The PDK used here is IHP SG13G2 with a modified .lib file: the timing, capacitance and power values were changed, while the .lef, .gds and wire RC files are unchanged. All results below are for the modified .lib, and differ from what the original PDK gives.

`config.mk`:
```
export PLATFORM = ihp-sg13g2
export DESIGN_NAME = neuron_layer_sequencer
export DESIGN_NICKNAME = d
export VERILOG_FILES = /design/src/rtl/neuron_layer_sequencer.sv
export SDC_FILE = /design/constraint.sdc
export NUM_CORES = 1
export LEC_CHECK = 0
export BUFFER_PORTS_ARGS = -buffer_cell sg13g2_buf_2
export CAP_MARGIN = 20
export CORE_MARGIN = 35
export CORE_UTILIZATION = 45
export CTS_BUF_LIST = sg13g2_buf_4
export DETAILED_ROUTE_END_ITERATION = 8
export LIB_FILES = /design/modified/sg13g2_stdcell_typ_1p20V_25C.lib
export PLACE_DENSITY = 0.72
export SYNTH_ARGS = -nofsm -noshare
export SYNTH_HDL_FRONTEND = slang
export SYNTH_SLANG_ARGS = --single-unit
```
`constraint.sdc`:
```
create_clock -name clk -period 5.15 [get_ports clk]
set_input_delay 0.515 -clock clk [delete_from_list [all_inputs] [get_ports clk]]
set_output_delay 0.515 -clock clk [all_outputs]
set_load 0.05 [all_outputs]
```
`src/rtl/neuron_layer_sequencer.sv`:
```
// neuron_layer_sequencer: streams a latched input vector to a row of serial MAC neurons and captures their results
module neuron_layer_sequencer #(
    parameter int SIZE    = 4,
    parameter int DEPTH   = 8,
    parameter int NEURONS = 2
) (
    input  logic                       clk,
    input  logic                       rst,
    input  logic [SIZE*DEPTH-1:0]      in_vec_i,
    input  logic                       in_valid_i,
    output logic                       in_ready_o,
    output logic [DEPTH-1:0]           x_out_o,
    output logic                       neuron_clr_o,
    input  logic [NEURONS*DEPTH-1:0]   y_in_i,
    output logic [NEURONS*DEPTH-1:0]   out_vec_o,
    output logic                       out_valid_o,
    input  logic                       out_ready_i,
    output logic                       busy_o
);
    localparam int KW = $clog2(SIZE);

    typedef enum logic [1:0] {IDLE, STREAM, DONE} state_t;

    state_t                          state_q, state_d;
    logic [KW-1:0]                   k_q, k_d;
    logic [SIZE-1:0][DEPTH-1:0]      buf_q, buf_d;
    logic [DEPTH-1:0]                x_q, x_d;
    logic [NEURONS*DEPTH-1:0]        vec_q, vec_d;
    logic                            valid_q, valid_d;
    logic                            clr_q, clr_d;
    logic [KW-1:0]                   nxt_idx;
    logic                            last;
    logic                            take;

    // x_out is registered, so the element for step k+1 is fetched while step k is on the bus
    assign nxt_idx = KW'(SIZE - 2) - k_q;
    assign last    = k_q == KW'(SIZE - 1);
    assign take    = in_valid_i & in_ready_o;

    assign x_out_o      = x_q;
    assign out_vec_o    = vec_q;
    assign out_valid_o  = valid_q;
    assign neuron_clr_o = clr_q;

    // next-state, handshake and datapath control; a transfer always restarts the stream at k=0
    always_comb begin
        state_d    = state_q;
        k_d        = k_q;
        buf_d      = buf_q;
        x_d        = x_q;
        vec_d      = vec_q;
        valid_d    = valid_q;
        clr_d      = clr_q;
        in_ready_o = 1'b0;
        busy_o     = 1'b0;
        case (state_q)
            IDLE: begin
                in_ready_o = !rst;
                clr_d      = 1'b1;
                x_d        = '0;
            end
            STREAM: begin
                busy_o = 1'b1;
                if (last) begin
                    vec_d   = y_in_i;
                    valid_d = 1'b1;
                    clr_d   = 1'b1;
                    x_d     = '0;
                    k_d     = '0;
                    state_d = DONE;
                end else begin
                    k_d = k_q + KW'(1);
                    x_d = buf_q[nxt_idx];
                end
            end
            DONE: begin
                in_ready_o = out_ready_i & !rst;
                if (out_ready_i) begin
                    valid_d = 1'b0;
                    state_d = IDLE;
                end
            end
            default: state_d = IDLE;
        endcase
        if (take) begin
            buf_d   = in_vec_i;
            k_d     = '0;
            x_d     = in_vec_i[SIZE*DEPTH-1 -: DEPTH];
            clr_d   = 1'b0;
            valid_d = 1'b0;
            state_d = STREAM;
        end
    end

    // state register; reset drops any partial stream and holds the neurons in clear
    always_ff @(posedge clk or posedge rst) begin
        if (rst) begin
            state_q <= IDLE;
            k_q     <= '0;
            buf_q   <= '0;
            x_q     <= '0;
            vec_q   <= '0;
            valid_q <= 1'b0;
            clr_q   <= 1'b1;
        end else begin
            state_q <= state_d;
            k_q     <= k_d;
            buf_q   <= buf_d;
            x_q     <= x_d;
            vec_q   <= vec_d;
            valid_q <= valid_d;
            clr_q   <= clr_d;
        end
    end
endmodule

```
`ihp-sg13g2_excerpts/config.mk`:
```
# From ihp-sg13g2/config.mk (excerpt)
# The design's config.mk overrides what is set with ?=.
export DONT_USE_CELLS += \
sg13g2_lgcp_1 \
sg13g2_sighold \
sg13g2_slgcp_1 \
sg13g2_dfrbp_2
export IO_PLACER_V ?= Metal2
export IO_PLACER_H ?= Metal3
export MIN_ROUTING_LAYER    ?= Metal2
export MAX_ROUTING_LAYER    ?= Metal5
```
`ihp-sg13g2_excerpts/tech.lef`:
```
# From ihp-sg13g2/lef/sg13g2_tech.lef (excerpt)
LAYER Metal1
  TYPE ROUTING ;
  DIRECTION HORIZONTAL ;
  PITCH 0.42 ;
  WIDTH 0.16 ;
END Metal1
LAYER Metal2
  TYPE ROUTING ;
  DIRECTION VERTICAL ;
  PITCH 0.48 ;
  WIDTH 0.20 ;
END Metal2
LAYER Metal3
  TYPE ROUTING ;
  DIRECTION HORIZONTAL ;
  PITCH 0.42 ;
  WIDTH 0.20 ;
END Metal3
LAYER Metal4
  TYPE ROUTING ;
  DIRECTION VERTICAL ;
  PITCH 0.48 ;
  WIDTH 0.20 ;
END Metal4
LAYER Metal5
  TYPE ROUTING ;
  DIRECTION HORIZONTAL ;
  PITCH 0.42 ;
  WIDTH 0.20 ;
END Metal5
# From ihp-sg13g2/lef/sg13g2_stdcell.lef (excerpt)
SITE CoreSite
  CLASS CORE ;
  SIZE 0.48 BY 3.78 ;
END CoreSite
```
`ihp-sg13g2_excerpts/setRC.tcl`:
```
# From ihp-sg13g2/setRC.tcl (excerpt)
# kohm/um and pF/um, for estimates until the routed wires are extracted.
set_layer_rc -layer Metal2 -resistance 2.53519E-03 -capacitance 1.69121E-04
set_layer_rc -layer Metal3 -resistance 1.54329E-03 -capacitance 1.82832E-04
set_layer_rc -layer Metal4 -resistance 6.31424E-04 -capacitance 1.66454E-04
set_layer_rc -layer Metal5 -resistance 6.84051E-04 -capacitance 8.57431E-05
set_wire_rc -signal -resistance 2.07259E-03 -capacitance 1.73072E-04
set_wire_rc -clock -resistance 2.48603E-03 -capacitance 1.44812E-04
```
`ihp-sg13g2_excerpts/modified/cells.lib`:
```
/* modified .lib: these are not the original PDK's values */
/* Excerpt of the modified library that the flow read. Cells: for some kinds of gate, the type with
   the most total area after synthesis of run 1. It also covers part of the worst setup path after
   synthesis of run 1. Delay tables are given for some arcs of that path, cut to the rows and
   columns near its slews and loads. Further tables are examples, with their first few index points
   only. Everything else is left out. */
/* /design/modified/sg13g2_stdcell_typ_1p20V_25C.lib (modified) */
library (sg13g2_stdcell_typ_1p20V_25C) {
  delay_model : table_lookup;
  capacitive_load_unit (1,pf);
  leakage_power_unit : "1pW";
  time_unit : "1ns";
  voltage_unit : "1V";
  nom_voltage : 1.2;
  power_lut_template (POWER_7x7ds1) {
    variable_1 : input_transition_time;
    variable_2 : total_output_net_capacitance;
  }
  lu_table_template (TIMING_DELAY_7x7ds1) {
    variable_1 : input_net_transition;
    variable_2 : total_output_net_capacitance;
  }
  power_lut_template (passive_POWER_7x1ds1) {
    variable_1 : input_transition_time;
  }
  cell (sg13g2_a221oi_1) {
    area : 14.5152;
    cell_leakage_power : 108.921;
    pin (Y) {
      direction : "output";
      function : "!((A1*A2)+(B1*B2)+C1)";
      max_capacitance : 0.3;
      timing () {
        related_pin : "A1";
        timing_sense : negative_unate;
        timing_type : combinational;
        cell_rise (TIMING_DELAY_7x7ds1) {
          index_1 ("0.0186, 0.0966");
          index_2 ("0.001, 0.0234");
          values ( \
            "0.162321, 0.467172", \
            "0.205408, 0.513456" \
          );
        }
      }
      internal_power () {
        related_pin : "C1";
        rise_power (POWER_7x7ds1) {
          index_1 ("0.0186, 0.0966, 0.174");
          index_2 ("0.001, 0.0234");
          values ( \
            "0.0053117, 0.00575705", \
            "0.00510748, 0.00541643", \
            "0.00529932, 0.00542349" \
          );
        }
      }
    }
    pin (A1) {
      direction : "input";
      capacitance : 0.00246224;
      rise_capacitance : 0.00244124;
      fall_capacitance : 0.00248324;
    }
    pin (A2) {
      direction : "input";
      capacitance : 0.00249205;
      rise_capacitance : 0.00253213;
      fall_capacitance : 0.00245198;
    }
    pin (B1) {
      direction : "input";
      capacitance : 0.00242736;
      rise_capacitance : 0.00242045;
      fall_capacitance : 0.00243427;
    }
    pin (B2) {
      direction : "input";
      capacitance : 0.00250709;
      rise_capacitance : 0.00256076;
      fall_capacitance : 0.00245343;
    }
    pin (C1) {
      direction : "input";
      capacitance : 0.0023704;
      rise_capacitance : 0.0024347;
      fall_capacitance : 0.0023061;
    }
  }
  cell (sg13g2_and2_1) {
    area : 9.072;
    cell_leakage_power : 90.8226;
    pin (X) {
      direction : "output";
      function : "(A*B)";
      max_capacitance : 0.3;
      timing () {
        related_pin : "A";
        timing_sense : positive_unate;
        timing_type : combinational;
        cell_rise (TIMING_DELAY_7x7ds1) {
          index_1 ("0.0186, 0.0966");
          index_2 ("0.001, 0.0234");
          values ( \
            "0.116684, 0.237744", \
            "0.173337, 0.296111" \
          );
        }
      }
    }
    pin (A) {
      direction : "input";
      capacitance : 0.0019832;
      rise_capacitance : 0.00198461;
      fall_capacitance : 0.00198178;
    }
    pin (B) {
      direction : "input";
      capacitance : 0.00197817;
      rise_capacitance : 0.00201981;
      fall_capacitance : 0.00193654;
    }
  }
  cell (sg13g2_buf_8) {
    area : 23.5872;
    cell_leakage_power : 561.079;
    pin (X) {
      direction : "output";
      function : "A";
      max_capacitance : 2.4;
      timing () {
        related_pin : "A";
        timing_sense : positive_unate;
        timing_type : combinational;
        cell_rise (TIMING_DELAY_7x7ds1) {
          index_1 ("0.0186, 0.0966, 0.174");
          index_2 ("0.001, 0.1872");
          values ( \
            "0.0653684, 0.150592", \
            "0.109604, 0.196203", \
            "0.138383, 0.22728" \
          );
        }
      }
    }
    pin (A) {
      direction : "input";
      capacitance : 0.0077092;
      rise_capacitance : 0.00783797;
      fall_capacitance : 0.00758045;
    }
  }
  cell (sg13g2_dfrbpq_1) {
    area : 48.9888;
    cell_leakage_power : 367.572;
    pin (Q) {
      direction : "output";
      function : "IQ";
      max_capacitance : 0.3;
      timing () {
        related_pin : "CLK";
        timing_sense : non_unate;
        timing_type : rising_edge;
        cell_rise (TIMING_DELAY_7x7ds1) {
          index_1 ("0.0186, 0.0966");
          index_2 ("0.001, 0.0234, 0.039");
          values ( \
            "0.176633, 0.250358, 0.299305", \
            "0.219088, 0.293463, 0.342541" \
          );
        }
      }
    }
    pin (CLK) {
      direction : "input";
      capacitance : 0.00276968;
      rise_capacitance : 0.00296935;
      fall_capacitance : 0.00253673;
      internal_power () {
        rise_power (passive_POWER_7x1ds1) {
          index_1 ("0.0186, 0.0966");
          values ( \
            "0.0166807, 0.0160974" \
          );
        }
      }
    }
    pin (D) {
      direction : "input";
      capacitance : 0.00141962;
      rise_capacitance : 0.00140953;
      fall_capacitance : 0.00142972;
    }
    pin (RESET_B) {
      direction : "input";
      capacitance : 0.00508666;
      rise_capacitance : 0.00509659;
      fall_capacitance : 0.00507838;
    }
    ff (IQ,IQN) {
      clear : "RESET_B'";
      clocked_on : "CLK";
      next_state : "D";
    }
  }
  cell (sg13g2_inv_1) {
    area : 5.4432;
    cell_leakage_power : 42.2121;
    pin (Y) {
      direction : "output";
      function : "!(A)";
      max_capacitance : 0.3;
      timing () {
        related_pin : "A";
        timing_sense : negative_unate;
        timing_type : combinational;
        cell_rise (TIMING_DELAY_7x7ds1) {
          index_1 ("0.0186, 0.0966");
          index_2 ("0.001, 0.0234");
          values ( \
            "0.0292019, 0.120554", \
            "0.0565634, 0.180878" \
          );
        }
      }
    }
    pin (A) {
      direction : "input";
      capacitance : 0.00278143;
      rise_capacitance : 0.00283162;
      fall_capacitance : 0.00273124;
    }
  }
  cell (sg13g2_mux2_1) {
    area : 18.144;
    cell_leakage_power : 241.412;
    pin (X) {
      direction : "output";
      function : "(!S*A0)+(S*A1)";
      max_capacitance : 0.3;
      timing () {
        related_pin : "A0";
        timing_sense : positive_unate;
        timing_type : combinational;
        cell_rise (TIMING_DELAY_7x7ds1) {
          index_1 ("0.0186, 0.0966");
          index_2 ("0.001, 0.0234");
          values ( \
            "0.0863164, 0.163473", \
            "0.125117, 0.202637" \
          );
        }
      }
      internal_power () {
        related_pin : "S";
        rise_power (POWER_7x7ds1) {
          index_1 ("0.0186, 0.0966, 0.174");
          index_2 ("0.001, 0.0234, 0.039");
          values ( \
            "0.0133429, 0.0139023, 0.0139428", \
            "0.0132086, 0.0137397, 0.0138255", \
            "0.0131627, 0.0135898, 0.0136803" \
          );
        }
      }
    }
    pin (A0) {
      direction : "input";
      capacitance : 0.00258591;
      rise_capacitance : 0.0026254;
      fall_capacitance : 0.00254641;
    }
    pin (A1) {
      direction : "input";
      capacitance : 0.00268269;
      rise_capacitance : 0.00272202;
      fall_capacitance : 0.00264336;
    }
    pin (S) {
      direction : "input";
      capacitance : 0.00469679;
      rise_capacitance : 0.00473983;
      fall_capacitance : 0.00465375;
    }
  }
  cell (sg13g2_nand2b_1) {
    area : 9.072;
    cell_leakage_power : 83.6017;
    pin (Y) {
      direction : "output";
      function : "!(!A_N*B)";
      max_capacitance : 0.3;
      timing () {
        related_pin : "A_N";
        timing_sense : positive_unate;
        timing_type : combinational;
        cell_rise (TIMING_DELAY_7x7ds1) {
          index_1 ("0.0186, 0.0966");
          index_2 ("0.001, 0.0234");
          values ( \
            "0.0895946, 0.202208", \
            "0.146959, 0.260554" \
          );
        }
      }
    }
    pin (A_N) {
      direction : "input";
      capacitance : 0.00213007;
      rise_capacitance : 0.00215849;
      fall_capacitance : 0.00210165;
    }
    pin (B) {
      direction : "input";
      capacitance : 0.0028741;
      rise_capacitance : 0.00298652;
      fall_capacitance : 0.00276169;
    }
  }
  cell (sg13g2_nor2_1) {
    area : 7.2576;
    cell_leakage_power : 77.9481;
    pin (Y) {
      direction : "output";
      function : "!(A+B)";
      max_capacitance : 0.3;
      timing () {
        related_pin : "B";
        timing_sense : negative_unate;
        timing_type : combinational;
        cell_rise (TIMING_DELAY_7x7ds1) {
          index_1 ("0.0186, 0.0966");
          index_2 ("0.001, 0.0234");
          values ( \
            "0.0379248, 0.179636", \
            "0.0624006, 0.217411" \
          );
        }
      }
    }
    pin (A) {
      direction : "input";
      capacitance : 0.00237173;
      rise_capacitance : 0.0023495;
      fall_capacitance : 0.00239396;
    }
    pin (B) {
      direction : "input";
      capacitance : 0.00227687;
      rise_capacitance : 0.00233436;
      fall_capacitance : 0.00221937;
    }
  }
  cell (sg13g2_nor2b_1) {
    area : 9.072;
    pin (Y) {
      direction : "output";
      function : "!(A+!B_N)";
      max_capacitance : 0.3;
      timing () {
        related_pin : "B_N";
        timing_sense : positive_unate;
        timing_type : combinational;
        cell_rise (TIMING_DELAY_7x7ds1) {
          index_1 ("0.0186, 0.0966, 0.174");
          index_2 ("0.0234, 0.039, 0.0648, 0.108");
          values ( \
            "0.217423, 0.313504, 0.472257, 0.73823", \
            "0.253574, 0.34995, 0.508864, 0.774807", \
            "0.276837, 0.373177, 0.532207, 0.798318" \
          );
        }
      }
    }
    pin (A) {
      direction : "input";
      capacitance : 0.00228031;
      rise_capacitance : 0.00233796;
      fall_capacitance : 0.00222267;
    }
    pin (B_N) {
      direction : "input";
      capacitance : 0.00176743;
      rise_capacitance : 0.00179098;
      fall_capacitance : 0.00174388;
    }
  }
  cell (sg13g2_o21ai_1) {
    area : 9.072;
    cell_leakage_power : 84.8488;
    pin (Y) {
      direction : "output";
      function : "!((A1+A2)*B1)";
      max_capacitance : 0.3;
      timing () {
        related_pin : "A1";
        timing_sense : negative_unate;
        timing_type : combinational;
        cell_rise (TIMING_DELAY_7x7ds1) {
          index_1 ("0.0186, 0.0966, 0.174");
          index_2 ("0.001, 0.0234");
          values ( \
            "0.0741941, 0.248226", \
            "0.105837, 0.284196", \
            "0.126411, 0.314979" \
          );
        }
      }
    }
    pin (A1) {
      direction : "input";
      capacitance : 0.00360756;
      rise_capacitance : 0.00370667;
      fall_capacitance : 0.00350844;
    }
    pin (A2) {
      direction : "input";
      capacitance : 0.00357444;
      rise_capacitance : 0.00377447;
      fall_capacitance : 0.00337442;
    }
    pin (B1) {
      direction : "input";
      capacitance : 0.0034343;
      rise_capacitance : 0.00353059;
      fall_capacitance : 0.00333801;
    }
  }
  cell (sg13g2_or2_1) {
    area : 9.072;
    cell_leakage_power : 86.1713;
    pin (X) {
      direction : "output";
      function : "(A+B)";
      max_capacitance : 0.3;
      timing () {
        related_pin : "A";
        timing_sense : positive_unate;
        timing_type : combinational;
        cell_rise (TIMING_DELAY_7x7ds1) {
          index_1 ("0.0186, 0.0966");
          index_2 ("0.001, 0.0234");
          values ( \
            "0.077786, 0.168831", \
            "0.129072, 0.220839" \
          );
        }
      }
    }
    pin (A) {
      direction : "input";
      capacitance : 0.00224656;
      rise_capacitance : 0.00223796;
      fall_capacitance : 0.00225515;
    }
    pin (B) {
      direction : "input";
      capacitance : 0.00209038;
      rise_capacitance : 0.00213755;
      fall_capacitance : 0.0020432;
    }
  }
  cell (sg13g2_xnor2_1) {
    area : 14.5152;
    cell_leakage_power : 107.122;
    pin (Y) {
      direction : "output";
      function : "!(A^B)";
      max_capacitance : 0.3;
      timing () {
        related_pin : "A";
        timing_sense : non_unate;
        timing_type : combinational;
        cell_rise (TIMING_DELAY_7x7ds1) {
          index_1 ("0.0186, 0.0966");
          index_2 ("0.001, 0.0234");
          values ( \
            "0.0924734, 0.316906", \
            "0.139294, 0.371591" \
          );
        }
      }
    }
    pin (A) {
      direction : "input";
      capacitance : 0.00460987;
      rise_capacitance : 0.00463708;
      fall_capacitance : 0.00458265;
    }
    pin (B) {
      direction : "input";
      capacitance : 0.00417241;
      rise_capacitance : 0.00418988;
      fall_capacitance : 0.00415495;
    }
  }
}
```
The following results are with the modified .lib, not the original.
# Yosys cells after proc, flatten, opt, wreduce, memory -nomap -nowiden
# Cells that the tools add are included.
[classes]
addsub = 2
order_cmp = 1
n_eq_ne = 6
n_mux = 20
bitwise = 2
n_reduce_logical = 9
[op_table]
columns = ["op", "count"]
rows = [
  ["$mux W8", 3],
  ["$bmux W8 S2", 1],
  ["$pmux W8 S2", 1],
  ["$mux W2", 6],
  ["$ne A3 B3 Y1 const B", 2],
  ["$pmux W1 S2", 3],
  ["$pmux W2 S3", 1],
  ["$reduce_and A3 Y1", 2],
  ["$reduce_bool A3 Y1", 2],
  ["$mux W1", 5],
  ["$eq A2 B2 Y1 const B", 2],
  ["$reduce_and A2 Y1", 2],
  ["$lt A2 B3 Y1 const B", 1],
  ["$add A2 B1 Y2 const B", 1],
  ["$and A1 B1 Y1", 2],
  ["$eq A2 B1 Y1 const B", 1],
  ["$logic_not A2 Y1", 1],
  ["$ne A2 B2 Y1 const B", 1],
  ["$reduce_bool A2 Y1", 1],
  ["$sub A2 B2 Y2 const A", 1],
  ["$logic_not A1 Y1", 1],
]
[word_totals]
ff_bits = 62
inputBits = 52
out_inout_bits = 28
wordCells = 50

# Longest topological paths before layout
# Gate-level depths: netlist of run 1.
[depth]
ltp_word = 6
ltp_mapped = 6
mapped_depth_nobuf = 4

# Worst setup path after synthesis of run 1
# Ideal clock, no wire load.
[synth_path]
path_type = "input-to-output"
from = "input port rst"
to = "output port in_ready_o"
arrival_time_ns = 0.991
required_time_ns = 4.635
setup_slack_ns = 3.644
path_stages = 2
n_path_buf = 0
cell_sequence = "nor2_1 nor2b_1"
[synth_via]
elab_chain_cells = 3
[synth_rtl]
columns = ["item", "line_no", "source"]
rows = [
  ["start: declaration", "8", "input logic rst,"],
  ["$logic_not A1 Y1 (no line) *", "-", ""],
  ["$and A1 B1 Y1", "77", "in_ready_o = out_ready_i & !rst;"],
  ["$pmux W1 S2 *", "56", "case (state_q)"],
  ["end: declaration", "11", "output logic in_ready_o,"],
]
# Mark *: on every way between the ends. The rest lies on a longest branch, timed or not.

# Final worst setup path of run 1
[layout_path]
from = "input port in_valid_i"
to = "register x_q[0] (netlist: x_out_o[0])"
[layout_via]
elab_chain_cells = 2
word_cells_on_any_way = 3
cone_classes = "mux (1); bitwise (1); reduce/logical (1)"
[layout_rtl]
columns = ["item", "line_no", "source"]
rows = [
  ["start: declaration", "10", "input logic in_valid_i,"],
  ["$and A1 B1 Y1 *", "38", "assign take = in_valid_i & in_ready_o;"],
  ["$reduce_bool A3 Y1 (no line) / $mux W8 (equally long branches)", "-", ""],
  ["end signal: assignment", "101", "x_q <= '0;"],
  ["end signal: assignment", "109", "x_q <= x_d;"],
  ["end: declaration", "27", "logic [DEPTH-1:0] x_q, x_d;"],
]
# Marks and branches as above.
# A chain may end at the register's enable or synchronous reset.

# Cells and area after synthesis of run 1, for the excerpt's cell types
[synth_cell_usage]
columns = ["cell", "count", "area_um2"]
rows = [
  ["dfrbpq_1", 54, 2645.4],
  ["mux2_1", 40, 725.8],
  ["a221oi_1", 6, 87.1],
  ["nand2b_1", 8, 72.6],
  ["and2_1", 6, 54.4],
  ["buf_8", 2, 47.2],
  ["o21ai_1", 5, 45.4],
  ["nor2_1", 5, 36.3],
  ["inv_1", 5, 27.2],
  ["nor2b_1", 2, 18.1],
  ["xnor2_1", 1, 14.5],
  ["or2_1", 1, 9.1],
  ["types not in the excerpt (15)", 39, 424.3],
  ["all cells", 174, 4207.3],
]

# Worst setup path after synthesis of run 1, arc by arc
# Ideal clock, no wire load.
[synth_path_start]
path_type = "input-to-output"
input_arrival_ns = 0.5150
[synth_path_arcs]
columns = ["cell", "pins", "edge_in_out", "in_slew_ns", "output_load_pF", "cell_delay_ns"]
rows = [
  ["nor2_1", "B->Y", "fall->rise", 0.0000, 0.0066, 0.0665],
  ["nor2b_1", "B_N->Y", "rise->rise", 0.0793, 0.0500, 0.4096],
]
[synth_capture]
arrival_time_ns = 0.9912
required_time_ns = 4.6350
setup_slack_ns = 3.6438

The following results are with the modified .lib, not the original.
==> metrics.txt, run 1 <==
outcome finished, final reports clean; sequential share of the synthesized area 62.88%; R2R Path Start state_q[1]; DP Wirelength 7549 um; worst min path class reg2reg; Resize count post-CTS 0; first-pass GRT wire length 12900 um; slew of the pin with the lowest slew margin between 0.2 and 0.3 ns; sum of negative setup slack 0 ns; share of layout cells above drive strength 1 approximately 33%; clk buf depth 2; endpoints failing setup 0; gpl congestion 0.5692; Clk Latency, worst-skew pair approximately 0.27 ns; Arrival @ worst endpoint 1.92 ns; Avg WL per Cell 33.27 um; max-fanout violation count 0; Yosys warnings 1; Max Fanout on Critical Path 8; RSZ-0062 raised after global routing no; Worst-path clk slew 0.06 ns; initial antenna violation count 0; max-cap violation count 0; Critical Path Sink x_out_o[0]; Clock Skew around 0.0049 ns; Cell Pwr Density 403.7 nW/um2; IO buf count 79; fmax approximately 560 MHz; TritonCTS Sinks between 50 and 60; DIE AREA 27790 um2; fin crit period about 1.8 ns; crit path capture type flip-flop; CTS Hold Bufs 0; Final nets 325; total gr overflow 0; Crit Path Class in2reg; Well Taps 0; diodes inserted 0; Core Area 8753 um2; Final Max Tran Viols 0; DRT Pass-1 Iters 4; # rows 24; H-Tree Depth 3; cells after synthesis 174; reg2reg setup slack 3.42 ns; post-synthesis area per instance 24.18 um2; largest net degree at the start of global routing 9; Final Cycle Share between 30% and 40%; WHS between 0.3 and 0.4 ns; final WL 9084 um; final hold violation count 0; Yosys reg bits 54; Top Ports 80; number of global-route vias before repair roughly 1700; chip height 166.7 um; Startpoint Class input pin; drt drc 0; CP required 5.28 ns; Via Count 1562; Die W 166.7 um; Slew Limit Headroom 88.09%; Layout Area Growth over Synthesis 19.75%; maximum vdd ir drop 4290 uV; leak pwr 223.8 nW; Tot GR Track Use 4.342%; Reg2Reg Capture Point x_out_o[0]; Post-CTS Repair Setup Buffers 0; Critical Path Start in_valid_i; Vias per Instance 5.722; Synth cell types 27; worst reg-to-reg path cell count 7; CTS tree built; TritonCTS buffer count 9; Netlist Area Pre-Place about 4200 um2; Synth Net Count 226; remaining antenna violation count 0; Initial Util 48.07%; Root Driver buf_4; initial DRC count 36
report_power, final:
group	switching (mW)	internal, mW
Sequential	0.0626	1.27
Combinational	0.305	0.260
Clock	0.0832	0.0537
cells in the mapped netlist, drive strengths merged:
master   n  area [um2]
dfrbpq  54        2645
mux2    40       725.8
buf     10       165.1
a22oi    8       86.79
nand2b   8       72.58
nand2    7       54.43
a221oi   6       87.09
and2     6       54.43
a21oi    5       50.80
inv      5       27.22
nor2     5       36.29
o21ai    5       45.36
nand3    4       36.29
nor2b    3       30.84
nor3     3       27.22
and3     1       12.70
nor4     1       10.89
or2      1       9.072
xnor2    1       14.52
xor2     1       14.52
area by class of cell:
type | count | area (um2)
multi-input cells | 105 | 1370
clock inverters | 2 | 10.89
flip-flops and latches | 54 | 2645
inverters | 5 | 27.22
repair buffers | 98 | 854.6
fillers | 460 | 3714
clock buffers | 9 | 130.6
state kept, by name (all words and copies together), names as in the netlist:
| name | cells |
|---|---|
| buf_q | 24 |
| out_vec_o | 16 |
| x_out_o | 8 |
| k_q | 2 |
| state_q | 2 |
| neuron_clr_o | 1 |
| out_valid_o | 1 |
cell usage in the layout (no fill, tap or decap):
cell type  synthesis  final
nor2b_2            1      1
nand2b_1           8      8
buf_4              2      9
nor2_1             5      5
and3_1             1      1
buf_1              1     19
xor2_1             1      1
nand3_1            4      4
and2_1             6      6
a21oi_2            1      1
nor3_1             3      3
a22oi_1            8      8
a221oi_1           6      6
nand2_2            1      1
or2_1              1      1
buf_2              4     79
xnor2_1            1      1
o21ai_1            5      5
nor4_1             1      1
inv_1              5      7
nor2b_1            2      2
dfrbpq_1          54     54
a21oi_1            4      4
nand2_1            6      6
mux2_1            40     40
through the flow:
step | total power, mW | util, % | instance area (um2) | instances | worst slack, ns
global placement | 1.917 | 55.95 | 4897 | 262 | 3.121
CTS | 2.053 | 57.57 | 5039 | 273 | 3.351
floorplan | 1.791 | - | 4208 | 174 | 3.031
global route | 2.106 | 57.57 | 5039 | 273 | 3.239
detailed placement | 1.923 | 55.95 | 4897 | 262 | 3.079
finish | 2.034 | 57.57 | 5039 | 273 | 3.353
kinds of logic after synthesis:
logic type                synth area share, %
muxes                                   17.25
DFF                                     62.88
xor gates and xnor gates               0.6900
AOI/OAI and AO/OA                       6.418
and+or+nand+nor                         8.194
buffers and inverters                   4.571
worst max-delay path: stages:
cell     delay, ns
buf_2         0.07
inv_1         0.04
nor4_1        0.23
buf_1         0.24
buf_1         0.23
buf_1         0.28
a22oi_1       0.20
nand2_1       0.12
worst min-delay path by stage:
stage	cells after the start	to	start	slack (ns)
CTS	1	buf_q[3]	buf_q[3]	0.37
floorplan	1	buf_q[1]	buf_q[1]	0.33
detailed placement	1	out_vec_o[11]	out_vec_o[11]	0.35
finish	1	buf_q[6]	buf_q[6]	0.36
global placement	1	out_vec_o[8]	out_vec_o[8]	0.35
global route	1	buf_q[3]	buf_q[3]	0.37
per-layer routing:
| metal | global-route usage [%] | routed length [um] | vias up |
|---|---|---|---|
| Metal3 | 7.391 | 4339 | 13 |
| Metal4 | 0 | 54 | 0 |
| Metal2 | 10.26 | 4690 | 691 |
| Metal1 | - | - | 858 |
| Metal5 | 0 | 0 | - |
Power figures use the tool's default switching activity.
==> run 2: changes to the inputs <==
Clock period 5.15 ns to 1.8 ns, I/O delays scaled along.
The following results are with the modified .lib, not the original.
==> run 2 against run 1 <==
  * Sequential cell count is the same
  * Register-to-register slack lost 3.0 ns
  * Highest routed layer unchanged
  * Critical path depth shrank 4
  * Clock power grew to 2.9 times the previous value
  * Worst setup slack lost 3.0 ns
  * Cell area grew 0.97%
  * Largest cell class unchanged
==> metrics.txt, run 2 (synthesized netlist as in run 1, its figures left out) <==
outcome finished, final reports clean; hold path start y_in_i[1]; Die W 166.7 um (unchanged); DRT Pass-1 Iters 4 (unchanged); final worst-path setup slack 0.3724 ns (-2.980 ns); maximum vdd ir drop 9818 uV (+130%); initial DRC count 62 (+72%); drt drc 0 (unchanged); Arrival @ worst endpoint 1.57 ns (-0.35 ns); Fill cells 455 (-1.1%); crit path capture type flip-flop; Slew Limit Headroom 84.29% (-3.8 points); IO buf count 79 (unchanged); CTS tree built; RSZ-0062 raised after global routing no; DIE AREA 27790 um2 (unchanged); diodes inserted 0 (unchanged); critical path, cell by cell nor2b_2, and3_1, buf_1, mux2_1; Routed Metal3 length 4429 um (+2.1%); Clk Latency, worst-skew pair 0.27 ns (about the same); reg2reg setup slack 0.37 ns (-3.05 ns); Final Max Tran Viols 0 (unchanged); Via Count 1587 (+1.6%); chip height 166.7 um (unchanged); TritonCTS Sinks 54 (unchanged); Post-CTS Repair Setup Buffers 0 (unchanged); sum of negative setup slack 0 ns (unchanged); final WL 9043 um (-0.45%); Initial Util 48.07% (unchanged); number of global-route vias before repair 1812 (+5.4%); post-placement cell area 4946 um2 (+1.0%); max-fanout violation count 0 (unchanged); Inst Count DP 264 (+0.76%); max-cap violation count 0 (unchanged); total gr overflow 0 (unchanged); Startpoint Class flip-flop; R2R Path Start state_q[0]; endpoints failing setup 0 (unchanged); worst min path class in2reg; Cell Pwr Density 1145 nW/um2 (+180%); dpl ws 0.3766 ns (-2.702 ns); Reg power frac 65.4% (about the same); Vias per Instance 5.771 (+0.86%); remaining antenna violation count 0 (unchanged); Root Driver buf_4; most frequent cells in the layout buf_2 (80), dfrbpq_1 (54), mux2_1 (40); Crit Path Class reg2reg; slew of the pin with the lowest slew margin 0.3938 ns (+0.09528 ns); Core Area 8753 um2 (unchanged); Worst Path Buf+Inv 1 (-4); wl on Metal2 4593 um (-2.1%); Tot GR Track Use 4.366% (+0.024 points); first-pass GRT wire length 13150 um (+2.0%); sw frac 22.12% (-0.055 points); Hold Path Depth 2 (+1); initial antenna violation count 0 (unchanged); slowest CP cell and3_1; gpl congestion 0.5785 (+1.6%); Reg with most FFs buf_q; leak pwr 221.9 nW (-0.83%); most common cell after layout, fill and taps aside buf_2; WP depth 4 (-4); CP required 1.94 ns (-3.34 ns); fmax 700.5 MHz; H-Tree Depth 3 (unchanged); fin crit period 1.428 ns; Resize count post-CTS 0 (unchanged); TritonCTS buffer count 9 (unchanged); Avg WL per Cell 32.88 um (-1.2%); clk buf depth 2 (unchanged); share of layout cells above drive strength 1 34.18% (+0.85 points); CP delay by family, top simple AND/OR/NAND/NOR gates; Final nets 327 (+0.62%); Clock Skew 0.004539 ns (-0.0003205 ns); Max Fanout on Critical Path 8 (unchanged); Worst-path clk slew 0.06 ns (about the same); Comb power frac 27.9% (about the same); Largest register FFs 24 (unchanged); Well Taps 0 (unchanged); Top Ports 80 (unchanged); Layout Area Growth over Synthesis 20.91%; total power 5.828 mW (+190%); Final Cycle Share 79.31%; Worst path max stage delay 0.48 ns (+0.20 ns); Cell Count, Final, Fillers Out 275 (+0.73%); Finished Cell Area 5088 um2 (+0.97%); Worst Hold End out_vec_o[1]; P_sw 1.289 mW (+190%); largest net degree at the start of global routing 9 (unchanged); CTS Hold Bufs 0 (unchanged); Reg2Reg Capture Point out_vec_o[3]; DP Wirelength 7552 um (about the same); # rows 24 (unchanged); DR WL Metal4 20 um (-63%); worst reg-to-reg path cell count 4 (-3); internal cell power 4.539 mW (+190%); Clock Power Share 6.7% (about the same); final hold violation count 0 (unchanged)
[run 2: worst max path at each step]
stage | start | end | slack [ns]
floorplan | rst | buf_q[0] | 0.02
global placement | in_valid_i | x_out_o[4] | 0.40
detailed placement | state_q[0] | out_vec_o[3] | 0.38
CTS | state_q[0] | out_vec_o[3] | 0.35
global route | state_q[0] | neuron_clr_o | 0.27
finish | state_q[0] | out_vec_o[3] | 0.37
[run 2: layer usage]
layer | global-route usage (%) | share of wire (%) | vias to the layer above
Metal5 | 0 | 0 | -
Metal4 | 0 | 0.22 | 0
Metal1 | - | - | 859
Metal2 | 9.819 | 51 | 720
Metal3 | 7.822 | 49 | 8
[run 2: worst reg2reg max path, stage delays in order, from the launching register on]
cell and delay (ns):
dfrbpq_1 0.24, nor2b_2 0.13, and3_1 0.48, buf_1 0.24
mux2_1 0.21
[run 2: layout make-up]
type	instances	area [um2]	area share, %
multi-input combinational	105	1370	26.93
clock buffer	9	130.6	2.568
clock inverter	2	10.89	0.2140
timing repair buffer	100	903.6	17.76
inverter	5	27.22	0.5349
sequential	54	2645	52.00
[run 2: through the flow]
step	hold slack (ns)	utilization, %
final	0.1195	58.13
after global routing	0.09597	58.13
after CTS	0.1077	58.13
after detailed placement	0.3484	56.51
after global placement	0.3469	56.51
after floorplan	0.3000	-
[run 2: power by group through the flow]
stage | combinational [mW] | clock (mW) | sequential (mW)
after floorplan | 0.910 | 0 | 4.21
after global placement | 1.63 | 0 | 3.86
after detailed placement | 1.65 | 0 | 3.86
after CTS | 1.65 | 0.406 | 3.82
after global routing | 1.74 | 0.441 | 3.86
final | 1.63 | 0.391 | 3.81
==> run 3: changes to the inputs <==
Settings changed: PLACE_DENSITY 0.72 to 0.75.
Clock period 1.8 ns to 1.17 ns, I/O delays scaled along.
The following results are with the modified .lib, not the original.
==> run 3 against run 2 <==
  * Non-clock buffer count increased by 15
  * Combinational power rose by 65%
  * Power up 58%
  * Sequential share of layout area fell by 2.7 points
  * Critical endpoint is now x_out_o[7]
  * Largest power group unchanged
==> metrics.txt, run 3 (synthesized netlist as in run 1, its figures left out) <==
Reg2Reg Capture Point x_out_o[7]; Top Ports 80 (unchanged); Crit Path Class reg2reg; Final Max Tran Viols 0 (unchanged); Finished Cell Area 5378 um2 (+5.7%); Cell Pwr Density 1707 nW/um2 (+49%); Well Taps 0 (unchanged); Final Cycle Share 99.02% (+20 points); DP Wirelength 7903 um (+4.7%); drt drc 0 (unchanged); most frequent cells in the layout buf_2 (85), dfrbpq_1 (51), mux2_1 (40); post-placement cell area 5069 um2 (+2.5%); IO buf count 79 (unchanged); R2R Path Start k_q[1]; maximum vdd ir drop 11760 uV (+20%); share of layout cells above drive strength 1 38.97% (+4.8 points); Clock Skew 0.007599 ns (+0.003060 ns); remaining antenna violation count 0 (unchanged); initial antenna violation count 0 (unchanged); worst min path class in2reg; Tot GR Track Use 4.494% (+0.13 points); Arrival @ worst endpoint 1.28 ns (-0.29 ns); most common cell after layout, fill and taps aside buf_2; Cell Count, Final, Fillers Out 290 (+5.5%); Core Area 8753 um2 (unchanged); CTS Hold Bufs 0 (unchanged); initial DRC count 49 (-21%); Final nets 342 (+4.6%); max-fanout violation count 0 (unchanged); number of global-route vias before repair 1739 (-4.0%); Avg WL per Cell 32.68 um (-0.63%); DIE AREA 27790 um2 (unchanged); Largest register FFs 24 (unchanged); Max Fanout on Critical Path 7 (-1); total power 9.180 mW (+58%); dpl ws -0.02323 ns (-0.3998 ns); final worst-path setup slack 0.01147 ns (-0.3609 ns); Slew Limit Headroom 87.88% (+3.6 points); Layout Utilization 61.44% (+3.3 points); crit path capture type flip-flop; worst reg-to-reg path cell count 5 (+1); clk buf depth 2 (unchanged); DRT Pass-1 Iters 4 (unchanged); Die W 166.7 um (unchanged); Layout Area Growth over Synthesis 27.81%; hold path start in_vec_i[7]; Worst-path clk slew 0.06 ns (about the same); Worst Hold End buf_q[7]; RSZ-0062 raised after global routing yes; Clk Latency, worst-skew pair 0.27 ns (about the same); endpoints failing setup 0 (unchanged); TritonCTS Sinks 54 (unchanged); final WL 9476 um (+4.8%); fin crit period 1.159 ns (-0.2691 ns); Critical Path Start k_q[1]; Via Count 1632 (+2.8%); first-pass GRT wire length 13420 um (+2.0%); total gr overflow 0 (unchanged); max-cap violation count 0 (unchanged); TritonCTS buffer count 9 (unchanged); # rows 24 (unchanged); slew of the pin with the lowest slew margin 0.3039 ns (-0.08996 ns); Hold Path Depth 2 (unchanged); leak pwr 213.1 nW (-4.0%); H-Tree Depth 3 (unchanged); Startpoint Class flip-flop; CTS tree built; diodes inserted 0 (unchanged); WHS 0.05698 ns (-0.06257 ns); chip height 166.7 um (unchanged); reg2reg setup slack 0.01 ns (-0.36 ns); Vias per Instance 5.628 (-2.5%); outcome finished, final reports clean; sum of negative setup slack 0 ns (unchanged); fmax 863.2 MHz (+23%); gpl congestion 0.5616 (-2.9%); CP required 1.29 ns (-0.65 ns); final hold violation count 0 (unchanged); Initial Util 48.07% (unchanged); Reg with most FFs buf_q; largest net degree at the start of global routing 9 (unchanged); Inst Count DP 272 (+3.0%); Root Driver buf_4
[run 3: cell types whose count changed in the layout (fill, tap and decap cells not counted), sizes merged]
| cell | change |
|---|---|
| buf | +15 |
[run 3: per-layer routing]
| layer | GRT usage, % | vias to the layer above | wire length [um] |
|---|---|---|---|
| Metal1 | - | 891 | - |
| Metal2 | 11.92 | 716 | 5611 |
| Metal3 | 6.615 | 25 | 3765 |
| Metal4 | 0 | 0 | 99 |
| Metal5 | 0 | - | 0 |
[run 3: how the worst max path moves through the flow]
stage,to,depth (start not counted)
detailed placement,buf_q[11],5
CTS,out_vec_o[7],5
global placement,buf_q[22],5
finish,x_out_o[7],5
global route,out_vec_o[14],5
floorplan,out_vec_o[0],6
[run 3: what timing repair did]
item | in CTS | in global routing
endpoints found under the setup margin | 13 | 43
resized for setup | 3 | 13
setup buffers | 2 | 5
pin swaps | 1 | 5
[run 3: cell type report]
class,instances,area [um2]
clock buffers,9,130.6
clock inverters,2,10.89
fillers,433,3375
inverters,5,29.03
multi-input cells,105,1381
flip-flops and latches,54,2651
repair buffers,115,1176
[run 3: critical path: stages, from the launching register on]
cell      delay, ns
dfrbpq_1       0.29
buf_1          0.20
nor3_1         0.09
a21oi_1        0.12
nand3_1        0.18
nand2_1        0.12
[run 3: where the power goes]
part | switching [mW] | internal [mW] | total, mW
Clock | 0.369 | 0.237 | 0.606
Combinational | 1.40 | 1.29 | 2.69
Sequential | 0.282 | 5.60 | 5.88
Total | 2.05 | 7.13 | 9.18
